==> src/rtl/param_pipeline_core_if.sv <==
// param_pipeline_core_if: fetch, control and stage-tap bus of param_pipeline_core.
// Perf counter signals exist only when PIPE_PERF_CNT_EN is defined.
interface param_pipeline_core_if #(
   parameter int XLEN = 32,
   parameter int NSTAGES = 4
);
   logic [XLEN-1:0] imem_addr;
   logic [XLEN-1:0] imem_rdata;
   logic stall;
   logic redirect_valid;
   logic [XLEN-1:0] redirect_target;
   logic [XLEN-1:0] pc;
   logic [NSTAGES-1:0] stage_valid;
   logic [NSTAGES*XLEN-1:0] stage_instr;
   logic [NSTAGES*XLEN-1:0] stage_pc;
`ifdef PIPE_PERF_CNT_EN
   logic [31:0] perf_cycles;
   logic [31:0] perf_retired;
   logic [31:0] perf_bubbles;
   modport master (
      input imem_rdata, stall, redirect_valid, redirect_target,
      output imem_addr, pc, stage_valid, stage_instr, stage_pc,
      output perf_cycles, perf_retired, perf_bubbles
   );
   modport slave (
      output imem_rdata, stall, redirect_valid, redirect_target,
      input imem_addr, pc, stage_valid, stage_instr, stage_pc,
      input perf_cycles, perf_retired, perf_bubbles
   );
`else
   modport master (
      input imem_rdata, stall, redirect_valid, redirect_target,
      output imem_addr, pc, stage_valid, stage_instr, stage_pc
   );
   modport slave (
      output imem_rdata, stall, redirect_valid, redirect_target,
      input imem_addr, pc, stage_valid, stage_instr, stage_pc
   );
`endif
endinterface

==> src/rtl/param_pipeline_core.sv <==
// param_pipeline_core: PC generator plus NSTAGES {valid, pc, instr} registers with stall/redirect.
// Optional perf counters (cycles, retired, bubbles) are built when PIPE_PERF_CNT_EN is defined.
module param_pipeline_core #(
   parameter int XLEN = 32,
   parameter int NSTAGES = 4,
   parameter logic [XLEN-1:0] PC_STEP = XLEN'(4),
   parameter logic [XLEN-1:0] RESET_PC = '0,
   parameter logic [XLEN-1:0] NOP_INSTR = '0,
   parameter int STALL_STAGE = 1,
   parameter int REDIRECT_STAGE = 2
) (
   input logic clk,
   input logic reset,
   param_pipeline_core_if.master bus
);
   logic [XLEN-1:0] pc_q, pc_d;
   logic v_q [NSTAGES];
   logic v_d [NSTAGES];
   logic src_v [NSTAGES];
   logic flush [NSTAGES];
   logic keep [NSTAGES];
   logic [XLEN-1:0] spc_q [NSTAGES];
   logic [XLEN-1:0] spc_d [NSTAGES];
   logic [XLEN-1:0] src_pc [NSTAGES];
   logic [XLEN-1:0] ins_q [NSTAGES];
   logic [XLEN-1:0] ins_d [NSTAGES];
   logic [XLEN-1:0] src_ins [NSTAGES];
   logic redir, hold;
   logic [NSTAGES-1:0] valid_w;
   logic [NSTAGES*XLEN-1:0] instr_w, pcs_w;
   // redirect overrides stall, so hold is only a pure stall
   assign redir = bus.redirect_valid;
   assign hold = bus.stall & ~bus.redirect_valid;
   always_comb begin
      pc_d = redir ? bus.redirect_target : hold ? pc_q : pc_q + PC_STEP;
      src_v[0] = 1'b1;
      src_pc[0] = pc_q;
      src_ins[0] = bus.imem_rdata;
      for (int i = 1; i < NSTAGES; i++) begin
         src_v[i] = v_q[i-1];
         src_pc[i] = spc_q[i-1];
         src_ins[i] = ins_q[i-1];
      end
      for (int i = 0; i < NSTAGES; i++) begin
         flush[i] = redir ? (i <= REDIRECT_STAGE) : (hold && i == STALL_STAGE);
         keep[i] = hold && i < STALL_STAGE;
         v_d[i] = flush[i] ? 1'b0 : keep[i] ? v_q[i] : src_v[i];
         spc_d[i] = flush[i] ? '0 : keep[i] ? spc_q[i] : src_pc[i];
         ins_d[i] = flush[i] ? NOP_INSTR : keep[i] ? ins_q[i] : src_ins[i];
      end
   end
   always_ff @(posedge clk or posedge reset)
      if (reset) begin
         pc_q <= RESET_PC;
         for (int i = 0; i < NSTAGES; i++) begin
            v_q[i] <= 1'b0;
            spc_q[i] <= '0;
            ins_q[i] <= NOP_INSTR;
         end
      end else begin
         pc_q <= pc_d;
         v_q <= v_d;
         spc_q <= spc_d;
         ins_q <= ins_d;
      end
   always_comb begin
      valid_w = '0;
      instr_w = '0;
      pcs_w = '0;
      for (int i = 0; i < NSTAGES; i++) begin
         valid_w[i] = v_q[i];
         instr_w[i*XLEN +: XLEN] = ins_q[i];
         pcs_w[i*XLEN +: XLEN] = spc_q[i];
      end
   end
   assign bus.imem_addr = pc_q;
   assign bus.pc = pc_q;
   assign bus.stage_valid = valid_w;
   assign bus.stage_instr = instr_w;
   assign bus.stage_pc = pcs_w;
`ifdef PIPE_PERF_CNT_EN
   logic [31:0] cyc_q, ret_q, bub_q;
   always_ff @(posedge clk or posedge reset)
      if (reset) begin
         cyc_q <= '0;
         ret_q <= '0;
         bub_q <= '0;
      end else begin
         cyc_q <= cyc_q + 32'd1;
         ret_q <= ret_q + 32'(v_q[NSTAGES-1]);
         bub_q <= bub_q + 32'(bus.stall | bus.redirect_valid);
      end
   assign bus.perf_cycles = cyc_q;
   assign bus.perf_retired = ret_q;
   assign bus.perf_bubbles = bub_q;
`endif
endmodule

==> src/flat_wrapper.sv <==
// flat-port wrapper written by rule: the top's interface ports become plain ports
module param_pipeline_core_flat 
#(
   parameter int XLEN = 32,
   parameter int NSTAGES = 4,
   parameter logic [XLEN-1:0] PC_STEP = XLEN'(4),
   parameter logic [XLEN-1:0] RESET_PC = '0,
   parameter logic [XLEN-1:0] NOP_INSTR = '0,
   parameter int STALL_STAGE = 1,
   parameter int REDIRECT_STAGE = 2
)
  (clk, reset, bus_imem_rdata, bus_stall, bus_redirect_valid, bus_redirect_target, bus_imem_addr, bus_pc, bus_stage_valid, bus_stage_instr, bus_stage_pc);
  param_pipeline_core_if #(.XLEN(XLEN), .NSTAGES(NSTAGES)) bus_i ();
  input logic clk;
  input logic reset;
  input wire logic [$bits(bus_i.imem_rdata)-1:0] bus_imem_rdata;
  input wire logic [$bits(bus_i.stall)-1:0] bus_stall;
  input wire logic [$bits(bus_i.redirect_valid)-1:0] bus_redirect_valid;
  input wire logic [$bits(bus_i.redirect_target)-1:0] bus_redirect_target;
  output wire logic [$bits(bus_i.imem_addr)-1:0] bus_imem_addr;
  output wire logic [$bits(bus_i.pc)-1:0] bus_pc;
  output wire logic [$bits(bus_i.stage_valid)-1:0] bus_stage_valid;
  output wire logic [$bits(bus_i.stage_instr)-1:0] bus_stage_instr;
  output wire logic [$bits(bus_i.stage_pc)-1:0] bus_stage_pc;
  assign bus_i.imem_rdata = bus_imem_rdata;
  assign bus_i.stall = bus_stall;
  assign bus_i.redirect_valid = bus_redirect_valid;
  assign bus_i.redirect_target = bus_redirect_target;
  assign bus_imem_addr = bus_i.imem_addr;
  assign bus_pc = bus_i.pc;
  assign bus_stage_valid = bus_i.stage_valid;
  assign bus_stage_instr = bus_i.stage_instr;
  assign bus_stage_pc = bus_i.stage_pc;
  param_pipeline_core #(.XLEN(XLEN), .NSTAGES(NSTAGES), .PC_STEP(PC_STEP), .RESET_PC(RESET_PC), .NOP_INSTR(NOP_INSTR), .STALL_STAGE(STALL_STAGE), .REDIRECT_STAGE(REDIRECT_STAGE)) u_core (.clk(clk), .reset(reset), .bus(bus_i));
endmodule
==> config.mk <==
export PLATFORM = ihp-sg13g2
export DESIGN_NAME = param_pipeline_core_flat
export DESIGN_NICKNAME = d
export VERILOG_FILES = /design/src/rtl/param_pipeline_core_if.sv /design/src/rtl/param_pipeline_core.sv /design/src/flat_wrapper.sv
export SDC_FILE = /design/constraint.sdc
export NUM_CORES = 1
export LEC_CHECK = 0
export ABC_CLOCK_PERIOD_IN_PS = 8000
export BUFFER_PORTS_ARGS = -buffer_cell sg13g2_buf_2
export CORE_MARGIN = 35
export CORE_UTILIZATION = 50
export DETAILED_ROUTE_END_ITERATION = 12
export GPL_TIMING_DRIVEN = 0
export PLACE_DENSITY = 0.81
export RECOVER_POWER = 50
export SYNTH_ARGS = -nofsm -noshare
export SYNTH_HDL_FRONTEND = slang
export SYNTH_SLANG_ARGS = --single-unit
==> constraint.sdc <==
create_clock -name clk -period 8 [get_ports clk]
set_clock_uncertainty 0.15 [all_clocks]
set_input_delay 1.6 -clock clk [delete_from_list [all_inputs] [get_ports clk]]
set_output_delay 1.6 -clock clk [all_outputs]
set_load 0.005 [all_outputs]
== Word-level counts from Yosys, hierarchy flattened ==
Index checks and enable logic that the tools add are counted.

* Memory bits (writable): 0
* Memories kept: 0
* Flip-flop bits (word level): 292
* Latch bits: 0
* Output and inout port bits: 324
* Word-level logic and storage cells: 34
* ROM bits: 0
* Input port bits: 68

* Bitwise logic cells: 2
* Divide/modulo/power cells: 0
* Shift operators: 0
* Multiplexer cells: 16
* Magnitude comparators: 0
* Add/subtract/negate cells: 1
* $mul: 0
* Reductions and logical operators: 0
* Equality and inequality tests: 2

{| class="wikitable"
|+ Operator list
! cell !! number
|-
| $mux 32 || 10
|-
| $add 32x3->32 const B || 1
|-
| $mux 1 || 6
|-
| $ne 2x1->1 const B || 1
|-
| $ne 2x2->1 const B || 1
|-
| $and 1x1->1 || 1
|-
| $not 1->1 || 1
|}

== Longest topological paths before layout ==
Gate-level depths: netlist of the first run.

* Depth in word-level cells: 4
* Gate-level depth with buffers: 7
* Mapped depth without buffers: 5

== Worst setup path after synthesis of the first run ==
No wires, ideal clock.

* Path kind: input-to-reg
* From: input bus_stall
* To: register u_core.pc_q[29] (netlist: u_core.bus.imem_addr[29])
* Buffers on the path: 2
* Arrival time: 2.486 ns
* Slack: 5.242 ns
* Stages: 7
* Setup time: 0.122 ns
* Cells stage by stage: buf_4 > nand2b_1 > buf_4 > nor4_2 > nand4_1 > xnor2_1 > mux2_1

* Cells in the longest elaborated chain, start to end: 2

{| class="wikitable"
|+ Ends and longest elaborated chain
! item !! RTL line !! source
|-
| from (decl) || flat_wrapper.sv:17 || <nowiki>input wire logic [$bits(bus_i.stall)-1:0] bus_stall;</nowiki>
|-
| $and 1x1->1 || param_pipeline_core.sv:33 || <nowiki>assign hold = bus.stall & ~bus.redirect_valid;</nowiki>
|-
| $ne 2x2->1 (no line) || n/a ||
|-
| to (signal assigned) || param_pipeline_core.sv:61 || <nowiki>pc_q <= pc_d;</nowiki>
|-
| to (decl) || param_pipeline_core.sv:16 || <nowiki>logic [XLEN-1:0] pc_q, pc_d;</nowiki>
|}

Every way passes these cells.
A chain may end at the register's enable or synchronous reset.

== Worst setup path after layout of the first run ==
* From: input bus_redirect_valid
* To: register u_core.spc_q (netlist bit u_core.bus.stage_pc[14])

* Cells in the longest elaborated chain, start to end: 3
* Elaborated cells between the ends (all ways): 5

{| class="wikitable"
|+ Ends and longest elaborated chain
! item !! RTL line !! source
|-
| from (decl) || flat_wrapper.sv:18 || <nowiki>input wire logic [$bits(bus_i.redirect_valid)-1:0] bus_redirect_valid;</nowiki>
|-
| $not 1->1 || param_pipeline_core.sv:33 ||
|-
| $and 1x1->1 || param_pipeline_core.sv:33 ||
|-
| $ne 2x1->1 (no line) || n/a ||
|-
| to (signal assigned) || param_pipeline_core.sv:63 || <nowiki>spc_q <= spc_d;</nowiki>
|-
| to (decl) || param_pipeline_core.sv:22 || <nowiki>logic [XLEN-1:0] spc_q [NSTAGES];</nowiki>
|}

Several ways; a longest one is shown, not always the timed one.

==> reports/metrics.cfg, run 1 <==
[global_route]
grt_pass1_vias = 8270
grt_usage_pct = 10.0
grt_first_pass_wirelength_um = 78300
antenna_found_initial = 0
grt_max_degree = 9
overflow = 0

[floorplan]
rows = 51
dieHeight_um = 269
tap_cells = 0
start_util_pct = 51.6
coreArea_mm2 = 0.0382
die_w_um = 269
top_level_ports = 392
die_area_mm2 = 0.0721

[sta]
slew_headroom_pct = 82.8
finalCriticalPeriod_ns = 2.94
setup_viol = 0
fin_crit_sh_pct = 36.8
slew_viol_final = 0
drv_fanout = 0
rsz0062_at_grt = false
tightest_slew_ns = 0.431
max_freq_ghz = 0.340
finalHoldViolCount = 0

[detailed_routing]
wl_metal2_um = 32000
drc = 0
firstDrtPassIters = 4
via_per_inst = 5.89
drtIter0Drc = 544
vias = 8482
wl_per_cell_um = 39.9
dr_wl_metal3_um = 23100
wl_metal4_um = 2430
drt_wl_total_um = 57500
ant_nets = 0

[layout]
final_cell_area_mm2 = 0.0255
diodes = 0
drive_gt1_share_pct = 12.6
multi_input_area_mm2 = 0.00429
syn_to_final_growth_pct = 29.3
fillers = 1835
register_area_mm2 = 0.0143
finalNetCount = 1507
final_util_pct = 66.6

[power_and_ir_drop]
p_per_area_mw_per_mm2 = 136
p_total_w = 0.00346
irDropWorstVdd_uv = 2440
clkPwrFrac_pct = 35.5
comb_power_share_pct = 5.0
p_sw_w = 0.000549
seqPwrFrac_pct = 59.5
swShare_pct = 15.9
p_int_w = 0.00291
power.leakage_nw = 965

[critical_path]
crit_path_end_kind = flop
ff2ff_setup_slack_ns = 6.24
crit_type = primary input to flop
setup.worst_path.start = bus_redirect_valid
worstPathArrival_ns = 2.97
r2r-start = u_core.bus.imem_addr[15]$_DFFE_PP0P_
start_kind = primary input
cp.required_ns = 8.02
r2r_end = u_core.bus.imem_addr[22]$_DFFE_PP0P_
path_max_fanout = 8
reg2reg_depth = 7

[synthesis]
synth.area.top_cells = dfrbpq_1 (73%), buf_1 (5.1%), nand2_1 (3.7%)
yosysSeqAreaShare_pct = 72.6
synth_seq_cells = 292
yosys_warnings = 1
ys_types = 26
syn_area_mm2 = 0.0197
yosys.area.top_type_share_pct = 72.6
syn_area_per_cell_um2 = 21.8
synth_fp_nets = 974
yosysTopAreaCell = dfrbpq_1
synthCells = 906

[clock_tree]
clockBufferDepth = 3
cts-root-buf = buf_8
cts_max_level = 3
cts_buffers = 46
clock_sinks = 292
cts_tree = built
clkTransAtPathRegs_ns = 0.03
ctsHoldBuffers = 0
cts_resized = 0
post_cts.repair.setup_buffers = 0
clk_latency_ns = 0.30

[flow_run]
drv_cap = 0

[placed_design]
numPortBuffers = 390
gp_congestion = 0.579
place_area_mm2 = 0.0239
hpwl_um = 46200

[worst_hold_path]
min-delay-start = u_core.bus.stage_valid[2]$_DFF_PP0_
min_to = u_core.bus.stage_valid[3]$_DFF_PP0_
hold_depth = 0
worstHoldPathType = flop to flop

[run_status]
outcome = finished clean

## synth_stat cells
cell type	count
nor4_2	2
and4_1	1
a21oi_1	65
nor2b_1	67
nand3_1	15
buf_1	139
buf_8	1
o21ai_1	27
buf_4	3
buf_2	1
nor4_1	1
nor3_2	1
inv_1	4
nor3_1	5
nand2b_1	64
and2_1	69
nor2_1	5
or3_2	1
xnor2_1	10
nand4_1	7
a21o_1	1
nand2_1	101
dfrbpq_1	292
mux2_1	4
or3_1	1
xor2_1	19
## power groups by stage
stage	sequential, W	clock, W	combinational (W)
after detailed placement	0.00208	0	0.000180
after global placement	0.00211	0	0.000163
after global routing	0.00206	0.00128	0.000189
after floorplan	0.00210	0	0.0000740
final	0.00206	0.00123	0.000172
after CTS	0.00206	0.00123	0.000183
## placed cells by master, fill, tap and decap left out, types with 2 or more instances in the layout
cell type	n
nand3_1	15
buf_16	40
nand2_1	101
a21oi_1	65
xor2_1	19
mux2_1	4
nand2b_1	64
buf_2	127
o21ai_1	27
buf_8	10
nand4_1	7
and2_1	69
inv_1	4
dfrbpq_1	292
nor3_1	6
nor4_2	2
xnor2_1	10
buf_1	500
nor2_1	5
nor2b_1	67
## worst max path at each step
stage / endpoint
3_3_place_gp: u_core.bus.imem_addr[7]$_DFFE_PP0P_
3_5_place_dp: u_core.bus.stage_pc[14]$_DFFE_PP0P_
6_report: u_core.bus.stage_pc[14]$_DFFE_PP0P_
2_1_floorplan: u_core.bus.imem_addr[0]$_DFFE_PP0P_
4_1_cts: u_core.bus.stage_instr[89]$_DFF_PP0_
5_1_grt: u_core.bus.stage_instr[89]$_DFF_PP0_
## layer usage
layer | track usage, % | vias up | part of all wire [%]
Metal5 | 0 | - | 0
Metal2 | 26.2 | 4093 | 56
Metal1 | - | 4132 | -
Metal3 | 14.3 | 255 | 40
Metal4 | 0.873 | 2 | 4.2
## cell type report
type                    instances  share of cell area, %
clock inverters                 1                 0.0427
plain buffers                 144                   4.20
clock buffers                  49                   7.96
multi-input cells             466                   16.8
flip-flops and latches        292                   56.2
inverters                       4                 0.0855
repair buffers                485                   14.7
## per-stage QoR
stage | cells | TNS (ns) | setup WS (ns) | hold WS, ns
floorplan | 906 | 0 | 1.12 | 0.0411
global placement | 1296 | -113.82 | -0.496 | 0.0427
detailed placement | 1391 | 0 | 4.74 | 0.0431
CTS | 1441 | 0 | 5.06 | 0.0484
global route | 1441 | 0 | 4.94 | 0.0513
finish | 1441 | 0 | 5.06 | 0.0488
## worst max-delay path: stages
cell	delay [ns]
buf_1	0.06
buf_1	0.09
buf_1	0.21
buf_1	0.22
buf_1	0.32
buf_1	0.18
buf_1	0.19
a21oi_1	0.09
## logic make-up after synthesis
| family | synth area share, % |
|---|---|
| AND/OR/NAND/NOR | 15.0 |
| AO/OA/AOI/OAI | 4.30 |
| multiplexers | 0.368 |
| flip-flops | 72.6 |
| buffers and inverters | 5.62 |
| XOR/XNOR | 2.14 |
## state kept, by name, indices dropped and copies added, names as in the netlist
register                count
u_core.bus.stage_pc       128
u_core.bus.stage_valid      4
u_core.bus.imem_addr       32
u_core.bus.stage_instr    128
Power figures use the tool's default switching activity.
==> inputs of run 2 (changes only) <==
--- a/config.mk
+++ b/config.mk
@@ -5,7 +5,7 @@
 export SDC_FILE = /design/constraint.sdc
 export NUM_CORES = 1
 export LEC_CHECK = 0
-export ABC_CLOCK_PERIOD_IN_PS = 8000
+export ABC_CLOCK_PERIOD_IN_PS = 3000
 export BUFFER_PORTS_ARGS = -buffer_cell sg13g2_buf_2
 export CORE_MARGIN = 35
 export CORE_UTILIZATION = 50
==> constraint.sdc (replaced) <==
create_clock -name clk -period 3 [get_ports clk]
set_clock_uncertainty 0.15 [all_clocks]
set_input_delay 0.6 -clock clk [delete_from_list [all_inputs] [get_ports clk]]
set_output_delay 0.6 -clock clk [all_outputs]
set_load 0.005 [all_outputs]
==> reports/metrics.cfg, run 2 (synthesis results as in run 1) <==
[sta]
finalCriticalPeriod_ns = 1.97
max_freq_ghz = 0.509
slew_viol_final = 0
fin_tns_setup_ns = 0
setup_viol = 0
finalHoldViolCount = 0
rsz0062_at_grt = false
setup_slack_ns = 1.03
slew_headroom_pct = 82.5
tightest_slew_ns = 0.438
drv_fanout = 0
fin_crit_sh_pct = 65.5

[global_route]
grt_busiest_layer = Metal2
grt_usage_pct = 9.95
overflow = 0
antenna_found_initial = 0
grt_util_metal4_pct = 0.262
grt_util_metal3_pct = 14.4
grt_max_degree = 9
grt_pass1_vias = 8227
grt_first_pass_wirelength_um = 77600
use_metal2_pct = 26.3

[critical_path]
crit_path_end_kind = async pin
ff2ff_setup_slack_ns = 1.25
worstPathArrival_ns = 1.93
start_kind = primary input
setup.worst_path.start = reset
crit_type = primary input to async pin
crit_buf_inv = 8
path_max_fanout = 8
critical_path.endpoint = u_core.bus.stage_instr[108]$_DFF_PP0_
worstSetupPathDepth = 8
reg2reg_depth = 7
cpMaxStageDelayCell = buf_1
critPathMostFrequentCell = buf_1
r2r-start = u_core.bus.imem_addr[15]$_DFFE_PP0P_
r2r_end = u_core.bus.imem_addr[22]$_DFFE_PP0P_
critPathMaxStageDelay_ns = 0.27
cp.required_ns = 2.96
cp_cell_sequence = buf_1, inv_4, buf_1, buf_1, buf_1, buf_1, buf_1, buf_1
path_delay_family = buffers and inverters

[clock_tree]
ctsHoldBuffers = 0
clk_latency_ns = 0.31
cts-root-buf = buf_8
clockBufferDepth = 3
clkTransAtPathRegs_ns = 0.03
cts_tree = built
cts_max_level = 3
clock_sinks = 292
cts_resized = 0
cts_buffers = 46
post_cts.repair.setup_buffers = 0

[floorplan]
rows = 51
die_area_mm2 = 0.0721
tap_cells = 0
top_level_ports = 392
start_util_pct = 51.6
dieHeight_um = 269
coreArea_mm2 = 0.0382
die_w_um = 269

[layout]
final_common_cell = buf_1
final_cell_mix = buf_1 (508), dfrbpq_1 (292), buf_2 (119)
finalNetCount = 1507
diodes = 0
drive_gt1_share_pct = 12.1
syn_to_final_growth_pct = 29.2

[detailed_routing]
ant_nets = 0
vias = 8391
firstDrtPassIters = 5
drt_wl_total_um = 57000
wl_per_cell_um = 39.5
drc = 0
via_per_inst = 5.82
drtIter0Drc = 590

[power_and_ir_drop]
irDropWorstVdd_uv = 7790
p_total_w = 0.00924
p_per_area_mw_per_mm2 = 363
power.leakage_nw = 970

[run_status]
outcome = finished clean

[flow_run]
drv_cap = 0

[placed_design]
numPortBuffers = 390
dpl_worst_slack_ns = 0.747
hpwl_um = 45900
gp_congestion = 0.573

[worst_hold_path]
worstHoldPathType = flop to flop

## run 2: cell type report
| class | instances | area, um^2 |
|---|---|---|
| plain buffers | 144 | 1070 |
| repair buffers | 485 | 3730 |
| clock inverters | 1 | 10.9 |
| fillers | 1828 | 12800 |
| inverters | 4 | 27.2 |
| flip-flops and latches | 292 | 14300 |
| multi-input cells | 466 | 4290 |
| clock buffers | 49 | 2030 |
## run 2: routing by layer
metal | part of all wire (%) | wire length [um] | up-vias
Metal4 | 3.1 | 1740 | 0
Metal5 | 0 | 0 | -
Metal3 | 41 | 23100 | 195
Metal2 | 56 | 32100 | 4061
Metal1 | - | - | 4135
## run 2: through the flow
step | hold WS [ns] | cell area, um^2 | utilization [%] | cells
after floorplan | 0.0411 | 19700 | - | 906
after global placement | 0.0428 | 23200 | 60.8 | 1296
after detailed placement | 0.0442 | 23900 | 62.6 | 1391
final | 0.0514 | 25500 | 66.6 | 1441
after CTS | 0.0509 | 26000 | 68.0 | 1441
after global routing | 0.0546 | 25500 | 66.6 | 1441
## run 2: worst min path at each step
stage / from / to / slack, ns / cells past startpoint
floorplan: u_core.bus.stage_instr[68]$_DFF_PP0_ / u_core.bus.stage_instr[100]$_DFF_PP0_ / 0.04 / 0
global placement: u_core.bus.stage_instr[88]$_DFF_PP0_ / u_core.bus.stage_instr[120]$_DFF_PP0_ / 0.04 / 0
detailed placement: u_core.bus.stage_instr[71]$_DFF_PP0_ / u_core.bus.stage_instr[103]$_DFF_PP0_ / 0.04 / 0
CTS: u_core.bus.stage_pc[76]$_DFF_PP0_ / u_core.bus.stage_pc[108]$_DFF_PP0_ / 0.05 / 0
global route: u_core.bus.stage_pc[74]$_DFF_PP0_ / u_core.bus.stage_pc[106]$_DFF_PP0_ / 0.05 / 0
finish: u_core.bus.stage_instr[95]$_DFF_PP0_ / u_core.bus.stage_instr[127]$_DFF_PP0_ / 0.05 / 0
## run 2: report_power, final
group          internal [W]  total, W  switching [W]
Clock               0.00215   0.00328        0.00113
Combinational      0.000193  0.000454       0.000261
Sequential          0.00542   0.00550      0.0000795
==> inputs of run 3 (changes only) <==
--- a/config.mk
+++ b/config.mk
@@ -5,7 +5,7 @@
 export SDC_FILE = /design/constraint.sdc
 export NUM_CORES = 1
 export LEC_CHECK = 0
-export ABC_CLOCK_PERIOD_IN_PS = 3000
+export ABC_CLOCK_PERIOD_IN_PS = 1900
 export BUFFER_PORTS_ARGS = -buffer_cell sg13g2_buf_2
 export CORE_MARGIN = 35
 export CORE_UTILIZATION = 50
==> constraint.sdc (replaced) <==
create_clock -name clk -period 1.9 [get_ports clk]
set_clock_uncertainty 0.15 [all_clocks]
set_input_delay 0.38 -clock clk [delete_from_list [all_inputs] [get_ports clk]]
set_output_delay 0.38 -clock clk [all_outputs]
set_load 0.005 [all_outputs]
==> reports/metrics.cfg, run 3 (synthesis results as in run 1) <==
[run_status]
outcome = finished clean

[sta]
max_freq_ghz = 0.552
finalCriticalPeriod_ns = 1.81
rsz0062_at_grt = false
slew_headroom_pct = 82.0
setup_viol = 0
setup_slack_ns = 0.0871
tightest_slew_ns = 0.451
slew_viol_final = 0
fin_crit_sh_pct = 95.4
finalHoldViolCount = 0
hold_ws_ns = 0.0508
drv_fanout = 0

[clock_tree]
cts_tree = built
cts_resized = 0
cts_buffers = 46
clock_sinks = 292
cts-root-buf = buf_8
ctsHoldBuffers = 0
clkTransAtPathRegs_ns = 0.03
clk_latency_ns = 0.30
clockBufferDepth = 3
cts_max_level = 3
post_cts.repair.setup_buffers = 0

[detailed_routing]
drc = 0
vias = 8289
drt_wl_total_um = 57100
via_per_inst = 5.75
wl_per_cell_um = 39.7
firstDrtPassIters = 4
ant_nets = 0
drtIter0Drc = 469

[layout]
final_cell_mix = buf_1 (498), dfrbpq_1 (292), buf_2 (129)
diodes = 0
syn_to_final_growth_pct = 29.4
final_common_cell = buf_1
final_cell_area_mm2 = 0.0255
finalNetCount = 1507
drive_gt1_share_pct = 12.9
final_util_pct = 66.7
fillers = 1835

[critical_path]
crit_type = primary input to async pin
start_kind = primary input
cpMaxStageDelayCell = buf_1
critPathMaxStageDelay_ns = 0.30
cp_cell_sequence = buf_2, inv_8, buf_1, buf_1, buf_1, buf_1, buf_1
path_max_fanout = 8
crit_path_end_kind = async pin
crit_buf_inv = 7
critPathMostFrequentCell = buf_1
cp.required_ns = 1.87
worstPathArrival_ns = 1.78
path_delay_family = buffers and inverters

[global_route]
overflow = 0
grt_first_pass_wirelength_um = 78700
grt_max_degree = 9
grt_pass1_vias = 8335
antenna_found_initial = 0
grt_usage_pct = 10.0

[power_and_ir_drop]
p_total_w = 0.0146
power.leakage_nw = 963
p_per_area_mw_per_mm2 = 572
irDropWorstVdd_uv = 8570

[floorplan]
start_util_pct = 51.6
die_area_mm2 = 0.0721
top_level_ports = 392
coreArea_mm2 = 0.0382
dieHeight_um = 269
rows = 51
tap_cells = 0
die_w_um = 269

[flow_run]
drv_cap = 0

[placed_design]
dpl_worst_slack_ns = -0.170
place_area_mm2 = 0.0239
gp_congestion = 0.569
hpwl_um = 46300
numPortBuffers = 390

[worst_hold_path]
worstHoldPathType = flop to flop

run 3: cell types whose count changed in the layout (fill, tap and decap cells not counted):
| cell | change |
|---|---|
| buf_1 | -10 |
| buf_2 | +10 |
| inv_4 | -1 |
| inv_8 | +1 |
| nor3_1 | -1 |
| nor3_2 | +1 |
run 3: power breakdown:
part	switching (W)	total, W	internal, W
sequential	0.000125	0.00868	0.00855
clock	0.00177	0.00517	0.00340
combinational	0.000417	0.000726	0.000309
run 3: cell type report:
class                      count  area [um^2]  area share (%)
inverter                       4         34.5           0.135
buffer                       144         1070            4.20
multi-input combinational    466         4290            16.8
clock inverter                 1         10.9          0.0427
sequential                   292        14300            56.1
clock buffer                  49         2030            7.95
timing repair buffer         485         3750            14.7
run 3: worst register-to-register path, delay by kind of cell, from the launching register on:
kind	cells	stage delay, ns
xor gates and xnor gates	1	0.14
DFF	1	0.26
muxes	1	0.12
and+or+nand+nor	3	1.00
run 3: per-stage QoR:
step                      instances  TNS (ns)
after floorplan                 906         0
after global placement         1296         0
after detailed placement       1391     -9.29
after CTS                      1441         0
after global routing           1441         0
final                          1441         0
run 3: worst paths after layout:
| kind | startpoint | endpoint | slack, ns | depth (start not counted) |
|---|---|---|---|---|
| worst max-delay path | reset | u_core.bus.stage_instr[65]$_DFF_PP0_ | 0.09 | 7 |
| worst min-delay path | u_core.bus.stage_instr[93]$_DFF_PP0_ | u_core.bus.stage_instr[125]$_DFF_PP0_ | 0.05 | 0 |
| worst max register to register | u_core.bus.imem_addr[21]$_DFFE_PP0P_ | u_core.bus.imem_addr[29]$_DFFE_PP0P_ | 0.11 | 5 |
| worst min register to register | u_core.bus.stage_instr[93]$_DFF_PP0_ | u_core.bus.stage_instr[125]$_DFF_PP0_ | 0.05 | 0 |
| max in group clk | u_core.bus.imem_addr[21]$_DFFE_PP0P_ | u_core.bus.imem_addr[29]$_DFFE_PP0P_ | 0.11 | 5 |
| min in group asynchronous | reset | u_core.bus.stage_pc[95]$_DFF_PP0_ | 0.53 | 4 |
run 3: layer usage:
metal	part of all wire (%)	wire length (um)	up-vias	global-route usage, %
Metal5	0	0	-	0
Metal4	3.6	2060	0	0.501
Metal3	40	22700	177	14.3
Metal2	57	32400	3974	26.6
Metal1	-	-	4138	-
